[src/rtl/mem_port_arbiter.sv]
// mem_port_arbiter
// Shares one unified instruction/data memory between the multi-cycle core
// and an auxiliary (loader/debug) port. One access at a time: the winner's
// attributes are latched, the memory is driven for MEM_LAT cycles, read data
// is captured on the last of them, and the winner gets a one-cycle ack.
//
// Parameters: ADDR_W, DATA_W, MEM_LAT (>=1, memory cycles per access)
// Ports:
//   CLK, Reset_n                    clock (rising), async active-low reset
//   core_req/we/addr/wdata, core_ack   core request port and completion pulse
//   aux_req/we/addr/wdata,  aux_ack    auxiliary request port and completion pulse
//   rdata                           data of the last completed read
//   mem_en/we/addr/wdata, mem_rdata memory macro interface
//   busy                            high while an access or its ack is in flight
//   owner                           0 = core, 1 = aux; current/last access owner
// Build option: define MEM_ARB_RR_EN for round-robin arbitration on
// simultaneous requests; otherwise the core has fixed priority.
module mem_port_arbiter #(
    parameter int ADDR_W  = 16,
    parameter int DATA_W  = 16,
    parameter int MEM_LAT = 2
) (
    input  logic              CLK,
    input  logic              Reset_n,
    input  logic              core_req,
    input  logic              core_we,
    input  logic [ADDR_W-1:0] core_addr,
    input  logic [DATA_W-1:0] core_wdata,
    output logic              core_ack,
    input  logic              aux_req,
    input  logic              aux_we,
    input  logic [ADDR_W-1:0] aux_addr,
    input  logic [DATA_W-1:0] aux_wdata,
    output logic              aux_ack,
    output logic [DATA_W-1:0] rdata,
    output logic              mem_en,
    output logic              mem_we,
    output logic [ADDR_W-1:0] mem_addr,
    output logic [DATA_W-1:0] mem_wdata,
    input  logic [DATA_W-1:0] mem_rdata,
    output logic              busy,
    output logic              owner
);

    localparam int CNT_W = $clog2(MEM_LAT) + 1;
    localparam logic [CNT_W-1:0] CNT_LAST = CNT_W'(MEM_LAT - 1);

    localparam logic [1:0] S_IDLE   = 2'd0;
    localparam logic [1:0] S_ACCESS = 2'd1;
    localparam logic [1:0] S_RESP   = 2'd2;

    logic [1:0]       state;
    logic [CNT_W-1:0] cnt;
    logic             grant_aux;

`ifdef MEM_ARB_RR_EN
    // Last granted requester; on contention the other one wins.
    logic rr_last;

    always_comb begin
        grant_aux = aux_req && (!core_req || !rr_last);
    end

    always_ff @(posedge CLK or negedge Reset_n) begin
        if (!Reset_n) begin
            rr_last <= 1'b1;
        end else if (state == S_IDLE && (core_req || aux_req)) begin
            rr_last <= grant_aux;
        end
    end
`else
    always_comb begin
        grant_aux = aux_req && !core_req;
    end
`endif

    always_ff @(posedge CLK or negedge Reset_n) begin
        if (!Reset_n) begin
            state     <= S_IDLE;
            cnt       <= '0;
            mem_en    <= 1'b0;
            mem_we    <= 1'b0;
            mem_addr  <= '0;
            mem_wdata <= '0;
            rdata     <= '0;
            core_ack  <= 1'b0;
            aux_ack   <= 1'b0;
            busy      <= 1'b0;
            owner     <= 1'b0;
        end else begin
            case (state)
                S_IDLE: begin
                    if (core_req || aux_req) begin
                        owner     <= grant_aux;
                        mem_we    <= grant_aux ? aux_we    : core_we;
                        mem_addr  <= grant_aux ? aux_addr  : core_addr;
                        mem_wdata <= grant_aux ? aux_wdata : core_wdata;
                        mem_en    <= 1'b1;
                        busy      <= 1'b1;
                        cnt       <= '0;
                        state     <= S_ACCESS;
                    end
                end
                S_ACCESS: begin
                    // cnt holds at its last value instead of wrapping.
                    if (cnt == CNT_LAST) begin
                        if (!mem_we) begin
                            rdata <= mem_rdata;
                        end
                        core_ack <= ~owner;
                        aux_ack  <= owner;
                        mem_en   <= 1'b0;
                        mem_we   <= 1'b0;
                        state    <= S_RESP;
                    end else begin
                        cnt <= cnt + CNT_W'(1);
                    end
                end
                S_RESP: begin
                    core_ack <= 1'b0;
                    aux_ack  <= 1'b0;
                    busy     <= 1'b0;
                    state    <= S_IDLE;
                end
                default: begin
                    state <= S_IDLE;
                end
            endcase
        end
    end

endmodule
[config.mk]
export PLATFORM = ihp-sg13g2
export DESIGN_NAME = mem_port_arbiter
export DESIGN_NICKNAME = d
export VERILOG_FILES = /design/src/rtl/mem_port_arbiter.sv
export SDC_FILE = /design/constraint.sdc
export NUM_CORES = 1
export LEC_CHECK = 0
export ABC_AREA = 1
export BUFFER_PORTS_ARGS = -buffer_cell sg13g2_buf_2
export CORE_UTILIZATION = 46
export CTS_BUF_LIST = sg13g2_buf_4
export DETAILED_ROUTE_END_ITERATION = 12
export GPL_ROUTABILITY_DRIVEN = 0
export PLACE_DENSITY_LB_ADDON = 0.2
export SLEW_MARGIN = 20
export SYNTH_ARGS = -nofsm -noshare
export SYNTH_HDL_FRONTEND = slang
export SYNTH_SLANG_ARGS = --single-unit
[constraint.sdc]
create_clock -name CLK -period 0.81 [get_ports CLK]
set_clock_uncertainty 0.05 [all_clocks]
set_input_delay 0 -clock CLK [delete_from_list [all_inputs] [get_ports CLK]]
set_output_delay 0 -clock CLK [all_outputs]
set_load 0.03 [all_outputs]
# Word level (Yosys, flattened, before mapping)
# Index checks and enable logic that the tools add are counted.
word_totals:
  reg_bits: 58
  input_bits: 86
  out_inout_bits: 54
  word_cells: 53
classes:
  n_eq_ne: 6
  n_mux: 19
  bitwise: 2
  n_reduce_logical: 14
  add_sub_neg: 1
ops:
  columns: ["cell", "n"]
  rows:
  - ["2-to-1 mux 16 bit", 2]
  - ["one-hot mux 1 bit (2 select lines)", 5]
  - ["AND reduction 3 bit", 3]
  - ["2-to-1 mux 2 bit", 4]
  - ["one-hot mux 2 bit (2 select lines)", 2]
  - ["AND reduction 2 bit", 4]
  - ["2-to-1 mux 1 bit", 6]
  - ["!= test 2 bit (second input constant)", 3]
  - ["nonzero test 2 bit", 3]
  - ["equality test 2 x 1 -> 1 bit (second input constant)", 2]
  - ["adder 2 x 1 -> 2 bit (second input constant)", 1]
  - ["equality test 2 bit (second input constant)", 1]
  - ["logical NOT 2 bit", 1]
  - ["inverter 1 bit", 2]
  - ["logical AND 1 bit", 1]
  - ["logical NOT 1 bit", 1]
  - ["logical OR 1 bit", 1]

# Logic depth before layout (Yosys ltp)
# Gate-level depths: netlist of run 1.
depth:
  ltp_word: 5
  depth_mapped: 8
  depth_no_buf: 6

# Worst setup path after synthesis of run 1
# Ideal clock, no wire load.
synth_timing:
  path_type: "register to register"
  start: "register mem_we"
  end: "register rdata[10]"
  required_ps: 642
  path_stages_with_launch: 7
  period_less_slack_ps: 859
  path_buffers: 2
  setup_ps: 118
  arrival_ps: 691
  slack_ps: -49
  path_cell_list: "dfrbpq_1 inv_2 nand3_1 buf_2 buf_4 nand2_1 nand2_1"
synth_via:
  elab_chain_len: 2
synth_rtl:
  columns: ["element", "line_no", "text"]
  rows:
  - ["start: declaration", "37", "output logic mem_we,"]
  - ["start signal: assignment", "95", "mem_we <= grant_aux ? aux_we : core_we;"]
  - ["inverter 1 bit (no source line)", null, null]
  - ["AND reduction 3 bit (no source line)", null, null]
  - ["end signal: assignment", "108", "rdata <= mem_rdata;"]
  - ["end: declaration", "35", "output logic [DATA_W-1:0] rdata,"]
# Every way passes these cells.
# A chain may end at the register's enable or synchronous reset.

# Worst setup path after layout of run 1
layout_timing:
  start: "register state[0]"
  end: "register mem_addr[5]"
layout_via:
  elab_chain_len: 2
layout_rtl:
  columns: ["element", "line_no", "text"]
  rows:
  - ["start: declaration", "52", "logic [1:0] state;"]
  - ["start signal: assignment", "79", "state <= S_IDLE;"]
  - ["start signal: assignment", "101", "state <= S_ACCESS;"]
  - ["start signal: assignment", "114", "state <= S_RESP;"]
  - ["logical NOT 2 bit", "91", "case (state)"]
  - ["AND reduction 2 bit (no source line)", null, null]
  - ["end signal: assignment", "96", "mem_addr <= grant_aux ? aux_addr : core_addr;"]
  - ["end: declaration", "38", "output logic [ADDR_W-1:0] mem_addr,"]
# Every way passes these cells.

==> impl_metrics.tcl, run 1 <==
set metrics [dict create \
    ys_seq_elements 58 \
    worst_hold_startpoint "core_req" \
    grt_pass1_wl_um 25500 \
    finalWorstPathRequiredPeriod_ns 0.873 \
    layout-drive-gt1-share 0.413 \
    die_width_um 145 \
    setup_viol 53 \
    setup.worst_path.end_class "flip-flop" \
    cpLargestDelayFamily "simple AND/OR/NAND/NOR gates" \
    cts.clk_slew.worst_paths_ns 0.04 \
    net_count_of_the_finished_layout 749 \
    num_rows 28 \
    synthDominantAreaCellType "sg13g2_dfrbpq_1" \
    yosys.cell_count.top_type "sg13g2_nand2_1" \
    cts_num_sinks 58 \
    tritoncts "built" \
    post-place-cells 551 \
    start_kind "flip-flop" \
    drt_first_iter_violations 253 \
    post-place-ws_ns -0.0568 \
    max_freq_ghz 1.15 \
    final_antenna_net_count 0 \
    worstReg2RegEnd "mem_addr[5]" \
    netlist_area_mm2 0.00557 \
    crit_arrival_ns 0.98 \
    numCtsBuffers 17 \
    reg2regPathDepth 7 \
    critical_path.max_fanout 7 \
    dr.pass1.iters 4 \
    clk_latency_ns 0.28 \
    total_leakage_power_nw 243 \
    synth_fp_nets 453 \
    total_overflow_reported_by_the_global_router 0 \
    number_of_distinct_library_cells_after_synthesis 19 \
    pwr_density_cell_mw_per_mm2 1500 \
    residual_drc 0 \
    drt_wl_total_um 16700 \
    fanout_violations 1 \
    pin_count 140 \
    setup_repair_after_global_routing_missed_its_margin "true" \
    post_synth_most_frequent_cells "150 x sg13g2_nand2_1, 59 x sg13g2_nand2_2, 58 x sg13g2_dfrbpq_1, 54 x sg13g2_nand3_1, 10 x sg13g2_buf_2" \
    run_status "finished with violations" \
    cts-htree-levels 4 \
    cts.path.max_buffers 2 \
    layoutNonFillerInstCount 676 \
    area_growth_pct 66.1 \
    warning_count_from_the_yosys_run 1 \
    synthesis.area_per_instance_um2 15.2 \
    worst_hold_path_type "input port to flip-flop" \
    num-fill-cells 457 \
    drv_slew 0 \
    floorplan.initialDensity 0.481 \
    dp_hpwl_um 10600 \
    netlist_instances 367 \
    hold_path_depth 5 \
    io_buffer_count 139 \
    worst_r2r_startpoint "state[0]" \
    hold_ws_ns 0.0184 \
    finalHoldViolCount 0 \
    antenna_found_initial 0 \
    yosysSeqAreaShare 0.510 \
    clk_root_buffer_cell "sg13g2_buf_4" \
    reg2reg_setup_slack_ns -0.06 \
    timing.max_cap.violations 0 \
    worst_pin_slew_ns 0.153 \
    critical_path_s_largest_stage_delay_ns 0.20 \
    failed_checks "max-fanout violations, negative setup slack" \
    timing.max_slew.rel_slack 0.939 \
    vias_per_cell 5.20 \
    synth_area_leaders "sg13g2_dfrbpq_1 51%, sg13g2_nand2_1 20%, sg13g2_nand2_2 12%" \
    hold_path_endpoint "mem_we" \
    grt_pass1_vias 3611 \
    final.period_utilization 1.08 \
    insertedDiodeCount 0 \
    cp.required_ns 0.91 \
    gr-usage-all-layers 0.109 \
    synthFlopType "sg13g2_dfrbpq_1" \
    setup_total_negative_slack_ns -1.47 \
    vdd_drop_max_v 0.0402 \
    grt_start_max_net_pins 17 \
    die_height_um 145 \
    wl_per_cell_um 24.6 \
    tap_cells 0 \
    slowest_stage "sg13g2_dfrbpq_2" \
    vias 3517 \
    cp.buffers_inverters 3 \
    floorplan.die_area_mm2 0.0210 \
    worstSetupPathType "flip-flop to flip-flop" \
    crit_chain "inv_4 -> nand2_2 -> nor2_2 -> buf_8 -> buf_2 -> nand2_2 -> nand2_1" \
    critical_path.most_common_cell "sg13g2_nand2_2" \
    power_mw 13.9 \
    synth_top_area_frac 0.510 \
    layout_setup_ws_ns -0.0629 \
    core_box_area_mm2 0.0116 \
]
-- cells by family (layout without fill, tap and decap cells) --
| kind of cell | count (synthesis) | count (layout) | synth area share |
|---|---|---|---|
| buffers and inverters | 31 | 340 | 0.0658 |
| and+or+nand+nor | 273 | 273 | 0.415 |
| AOI/OAI and AO/OA | 5 | 5 | 0.00879 |
| DFF | 58 | 58 | 0.510 |
-- metal layers --
layer / global-route usage / routed length, um / up-vias
Metal5: 0 / 0 / -
Metal2: 0.300 / 9270 / 1584
Metal4: 0.00895 / 879 / 0
Metal3: 0.148 / 6510 / 122
Metal1: - / - / 1811
-- layout by cell type (no fill, tap or decap), drive strengths merged --
cell / count
inv: 24
a21o: 1
nor2: 7
nand2b: 1
nand3: 54
nor2b: 2
a21oi: 2
dlygate4sd3: 85
dfrbpq: 58
buf: 231
o21ai: 2
nand2: 209
-- per-stage QoR --
step                utilization  area (um^2)
CTS                       0.787         9120
global route              0.799         9250
finish                    0.799         9250
floorplan                     -         5580
global placement          0.632         7320
detailed placement        0.632         7320
-- power breakdown --
| group | internal (mW) | total (mW) | switching [mW] |
|---|---|---|---|
| clock | 0.817 | 1.57 | 0.756 |
| sequential | 5.75 | 6.25 | 0.492 |
| combinational | 2.75 | 6.04 | 3.29 |
| total | 9.32 | 13.9 | 4.54 |
-- worst reg2reg max path: stages, from the launching register on --
cell	delay, ns
sg13g2_dfrbpq_2	0.20
sg13g2_inv_4	0.04
sg13g2_nand2_2	0.06
sg13g2_nor2_2	0.11
sg13g2_buf_8	0.12
sg13g2_buf_2	0.09
sg13g2_nand2_2	0.04
sg13g2_nand2_1	0.04
-- sequential cells by signal, indices dropped and copies added, names as in the netlist --
register / flops
cnt: 2
mem_en: 1
rdata: 16
aux_ack: 1
mem_we: 1
owner: 1
busy: 1
mem_addr: 16
state: 2
mem_wdata: 16
core_ack: 1
-- cell type report --
cell class,count,area (um^2),area share
clock buffers,17,247,0.0267
clock inverters,15,81.6,0.00882
inverters,9,63.5,0.00686
multi-input cells,278,2410,0.260
flip-flops and latches,58,2850,0.308
repair buffers,299,3600,0.389
-- worst max-delay path by stage --
stage / startpoint / to / slack (ns) / cells after the start
6_report: state[0] / mem_addr[5] / -0.06 / 7
5_1_grt: state[1] / rdata[3] / -0.11 / 7
4_1_cts: state[0] / mem_addr[13] / -0.04 / 7
3_5_place_dp: state[1] / rdata[6] / -0.06 / 7
3_3_place_gp: state[1] / rdata[5] / -0.03 / 7
2_1_floorplan: state[1] / mem_addr[0] / 0.006 / 6
-- timing repair --
item,4_1_cts,5_1_grt
hold buffers,85,0
pin swaps,6,20
setup endpoints to repair,51,55
setup buffers,4,4
gates resized for setup,6,22
endpoints found under the hold margin,59,0
No activity file was read; power rests on OpenSTA's default activity.
==> run 2, diff against run 1 <==
Settings changed: CORE_UTILIZATION 46 to 55.
Clock period 0.81 ns to 1.05 ns, I/O delays scaled along.
==> impl_metrics.tcl, run 2 (synthesized netlist as in run 1, its figures left out) <==
set metrics [dict create \
    run_status "finished with violations" \
    failed_checks "max-fanout violations" \
    cp.buffers_inverters 4 \
    vias_per_cell 5.28 \
    clk_latency_ns 0.28 \
    net_count_of_the_finished_layout 720 \
    final_common_cell "sg13g2_nand2_1" \
    pwr_density_cell_mw_per_mm2 1150 \
    clk_root_buffer_cell "sg13g2_buf_4" \
    fin_util 0.873 \
    worstSetupPathType "input port to flip-flop" \
    pin_count 140 \
    power_mw 9.90 \
    slowest_stage "sg13g2_dlygate4sd3_1" \
    multiInputGateArea_mm2 0.00237 \
    grt_pass1_vias 3448 \
    worst_pin_slew_ns 0.232 \
    setup_viol 0 \
    vias 3370 \
    total_overflow_reported_by_the_global_router 0 \
    area_growth_pct 54.5 \
    drv_slew 0 \
    crit_arrival_ns 1.12 \
    most-common-layout-cells "150 x sg13g2_nand2_1, 149 x sg13g2_buf_2, 84 x sg13g2_dlygate4sd3_1" \
    cts.clk_slew.worst_paths_ns 0.04 \
    crit_chain "buf_2 -> inv_4 -> nand2_2 -> buf_1 -> nand2_1 -> nand2_1 -> dlygate4sd3_1 -> nand2_2 -> nand2_2" \
    finalHoldViolCount 0 \
    grt_start_max_net_pins 17 \
    max_freq_ghz 0.997 \
    wl_per_cell_um 23.8 \
    io_buffer_count 139 \
    cts_setup_buffers 0 \
    final_antenna_net_count 0 \
    final.period_utilization 0.955 \
    timing.max_slew.rel_slack 0.908 \
    drt_first_iter_violations 255 \
    critical_path.most_common_cell "sg13g2_nand2_2" \
    setup.worst_path.end_class "flip-flop" \
    hold_ws_ns 0.0325 \
    cts_num_sinks 58 \
    core_box_area_mm2 0.00986 \
    total_leakage_power_nw 169 \
    die_width_um 136 \
    setup_repair_after_global_routing_missed_its_margin "false" \
    critical_path.max_fanout 8 \
    num-fill-cells 322 \
    dr.pass1.iters 4 \
    start_kind "input port" \
    gr-usage-all-layers 0.117 \
    dp_hpwl_um 10400 \
    floorplan.die_area_mm2 0.0184 \
    grt_pass1_wl_um 23100 \
    die_height_um 136 \
    tap_cells 0 \
    worst_hold_path_type "input port to flip-flop" \
    setup_total_negative_slack_ns 0 \
    layout-drive-gt1-share 0.373 \
    drt_wl_total_um 15200 \
    critical_path_s_largest_stage_delay_ns 0.41 \
    ff_latch_area_mm2 0.00284 \
    residual_drc 0 \
    cpLargestDelayFamily "buffers and inverters" \
    floorplan.initialDensity 0.565 \
    timing.max_cap.violations 0 \
    vdd_drop_max_v 0.0162 \
    biggestRegsByFlops "mem_addr x16, mem_wdata x16, rdata x16" \
    numCtsBuffers 17 \
    insertedDiodeCount 0 \
    cts.path.max_buffers 2 \
    antenna_found_initial 0 \
    num_rows 26 \
    tritoncts "built" \
    finalWorstPathRequiredPeriod_ns 1.00 \
    cp.required_ns 1.16 \
    cts-htree-levels 4 \
    fanout_violations 1 \
]
-- run 2: through the flow --
stage                     worst slack (ns)  cells  instance area (um^2)
after floorplan                      0.191    367                  5570
after global placement               0.101    531                  6950
after detailed placement            0.0459    531                  6950
after CTS                           0.0341    638                  8600
after global routing               0.00263    638                  8610
final                               0.0475    638                  8610
-- run 2: tightest hold or removal path: cells and delay by family --
kind | cells | cell delay [ns]
and+or+nand+nor | 2 | 0.10
AOI/OAI and AO/OA | 1 | 0.08
buffers and inverters | 2 | 0.15
-- run 2: area by class of cell --
type,count,share of cell area
timing repair buffer,270,0.355
sequential,58,0.330
multi-input combinational,278,0.275
clock buffer,17,0.0287
inverter,9,0.00738
clock inverter,6,0.00379
-- run 2: repair_timing --
| action | CTS | global route |
|---|---|---|
| gates resized for setup | 0 | 5 |
| endpoints found under the setup margin | 0 | 19 |
| hold buffers | 84 | 0 |
| hold endpoints to repair | 51 | 0 |
-- run 2: worst paths after layout --
check / slack, ns / cells past startpoint / startpoint / to
max: 0.05 / 9 / core_req / mem_wdata[6]
min: 0.03 / 5 / core_req / busy
max reg2reg: 0.08 / 6 / state[1] / mem_wdata[6]
min reg2reg: 0.24 / 2 / rdata[6] / rdata[6]
max in group asynchronous: 0.26 / 4 / Reset_n / state[0]
min in group asynchronous: 0.29 / 2 / Reset_n / rdata[9]
-- run 2: layer usage --
layer,track usage,routed length (um),up-vias
Metal2,0.326,8410,1521
Metal4,0.0107,916,0
Metal1,-,-,1736
Metal3,0.153,5840,113
Metal5,0,0,-
-- run 2: report_power, final --
part | switching [mW] | internal [mW] | total (mW)
sequential | 0.363 | 4.43 | 4.79
combinational | 2.41 | 1.57 | 3.98
clock | 0.521 | 0.603 | 1.12
==> run 3, diff against run 2 <==
==> constraint.sdc (replaced) <==
create_clock -name CLK -period 1.05 [get_ports CLK]
set_clock_uncertainty 0.05 [all_clocks]
set_input_delay 0.105 -clock CLK [delete_from_list [all_inputs] [get_ports CLK]]
set_output_delay 0.105 -clock CLK [all_outputs]
set_load 0.03 [all_outputs]
==> impl_metrics.tcl, run 3 (synthesized netlist as in run 1, its figures left out) <==
set metrics [dict create \
    cts-htree-levels 4 \
    crit_arrival_ns 1.08 \
    cp.buffers_inverters 2 \
    worst_hold_path_type "input port to flip-flop" \
    vias_per_cell 5.18 \
    final_common_cell "sg13g2_nand2_1" \
    total_overflow_reported_by_the_global_router 0 \
    io_buffer_count 139 \
    grt_pass1_wl_um 20600 \
    slowest_stage "sg13g2_dfrbpq_1" \
    total_leakage_power_nw 204 \
    fanout_violations 1 \
    gr-usage-all-layers 0.103 \
    clk_latency_ns 0.27 \
    die_width_um 136 \
    crit_chain "inv_2 -> nand2_1 -> nor2_2 -> buf_2 -> nand2_2 -> nand2_2" \
    die_height_um 136 \
    final_antenna_net_count 0 \
    timing.max_slew.rel_slack 0.912 \
    setup_viol 0 \
    cts_setup_buffers 0 \
    layout-drive-gt1-share 0.409 \
    cp.required_ns 1.16 \
    core_box_area_mm2 0.00986 \
    setup_repair_after_global_routing_missed_its_margin "false" \
    setup_total_negative_slack_ns 0 \
    floorplan.die_area_mm2 0.0184 \
    num_rows 26 \
    max_freq_ghz 1.03 \
    tritoncts "built" \
    cts.path.max_buffers 2 \
    cts.clk_slew.worst_paths_ns 0.04 \
    grt_pass1_vias 3200 \
    wl_per_cell_um 23.4 \
    most-common-layout-cells "150 x sg13g2_nand2_1, 149 x sg13g2_buf_2, 59 x sg13g2_nand2_2" \
    tap_cells 0 \
    setup.worst_path.end_class "flip-flop" \
    pin_count 140 \
    worst_pin_slew_ns 0.221 \
    final.period_utilization 0.923 \
    finalHoldViolCount 0 \
    timing.max_cap.violations 0 \
    run_status "finished with violations" \
    clk_root_buffer_cell "sg13g2_buf_4" \
    grt_start_max_net_pins 17 \
    worstSetupPathType "flip-flop to flip-flop" \
    drt_wl_total_um 13400 \
    layout_setup_ws_ns 0.0813 \
    floorplan.initialDensity 0.565 \
    critical_path.max_fanout 8 \
    drt_first_iter_violations 117 \
    net_count_of_the_finished_layout 656 \
    drv_slew 0 \
    critical_path.most_common_cell "sg13g2_nand2_2" \
    dr.pass1.iters 4 \
    cts_num_sinks 58 \
    failed_checks "max-fanout violations" \
    finalWorstPathRequiredPeriod_ns 0.969 \
    biggestRegsByFlops "mem_addr x16, mem_wdata x16, rdata x16" \
    hold_ws_ns 0.0193 \
    cpLargestDelayFamily "simple AND/OR/NAND/NOR gates" \
    critical_path_s_largest_stage_delay_ns 0.21 \
    pwr_density_cell_mw_per_mm2 1270 \
    vdd_drop_max_v 0.0151 \
    dp_hpwl_um 10500 \
    insertedDiodeCount 0 \
    residual_drc 0 \
    area_growth_pct 34.6 \
    vias 2976 \
    antenna_found_initial 0 \
    start_kind "flip-flop" \
    numCtsBuffers 17 \
    post-place-ws_ns 0.0683 \
]
[run 3: cell count changes in the layout (fill, tap and decap cells not counted)]
cell | previous run | this run
sg13g2_dlygate4sd3_1 | 84 | 18
sg13g2_buf_8 | 4 | 1
sg13g2_buf_1 | 33 | 38
[run 3: power by group]
part | internal [mW] | switching (mW) | total [mW]
Clock | 0.604 | 0.524 | 1.13
Sequential | 4.42 | 0.354 | 4.78
Combinational | 1.30 | 2.33 | 3.63
[run 3: repair_timing]
action / in CTS / in global routing
resized for setup: 0 / 3
hold endpoints to repair: 16 / 2
hold buffers: 16 / 2
endpoints found under the setup margin: 0 / 15
[run 3: final cells by class]
class	count	area (um^2)
Clock buffer	17	247
Clock inverter	6	32.7
Timing Repair Buffer	206	1950
Inverter	9	63.5
Fill cell	445	2360
Sequential cell	58	2840
Multi-Input combinational cell	278	2370
[run 3: worst register-to-register path: cells and delay by family (launching register included)]
family | cells | stage delay, ns
AND/OR/NAND/NOR | 4 | 0.34
buffers and inverters | 2 | 0.24
flip-flops | 1 | 0.21
[run 3: stage by stage]
stage          instance area [um^2]  total power, mW  instances  utilization
2_1_floorplan                  5570             7.18        367            -
3_3_place_gp                   6910             8.28        533        0.701
3_5_place_dp                   6910             8.39        533        0.701
4_1_cts                        7460             9.56        572        0.756
5_1_grt                        7500             10.1        574        0.760
6_report                       7500             9.54        574        0.760
[run 3: path summary, 6_finish.rpt]
| kind | start | to | slack [ns] | cells after the start |
|---|---|---|---|---|
| setup / recovery | state[1] | mem_wdata[4] | 0.08 | 6 |
| hold / removal | core_addr[5] | mem_addr[5] | 0.02 | 5 |
| setup reg to reg | state[1] | mem_wdata[4] | 0.08 | 6 |
| hold reg to reg | rdata[10] | rdata[10] | 0.24 | 2 |
| max in group asynchronous | Reset_n | state[0] | 0.57 | 3 |
| min in group asynchronous | Reset_n | rdata[11] | 0.04 | 1 |
[run 3: per-layer routing]
layer | track usage | routed length [um]
Metal2 | 0.272 | 7370
Metal5 | 0 | 0
Metal4 | 0.00128 | 491
Metal3 | 0.152 | 5560
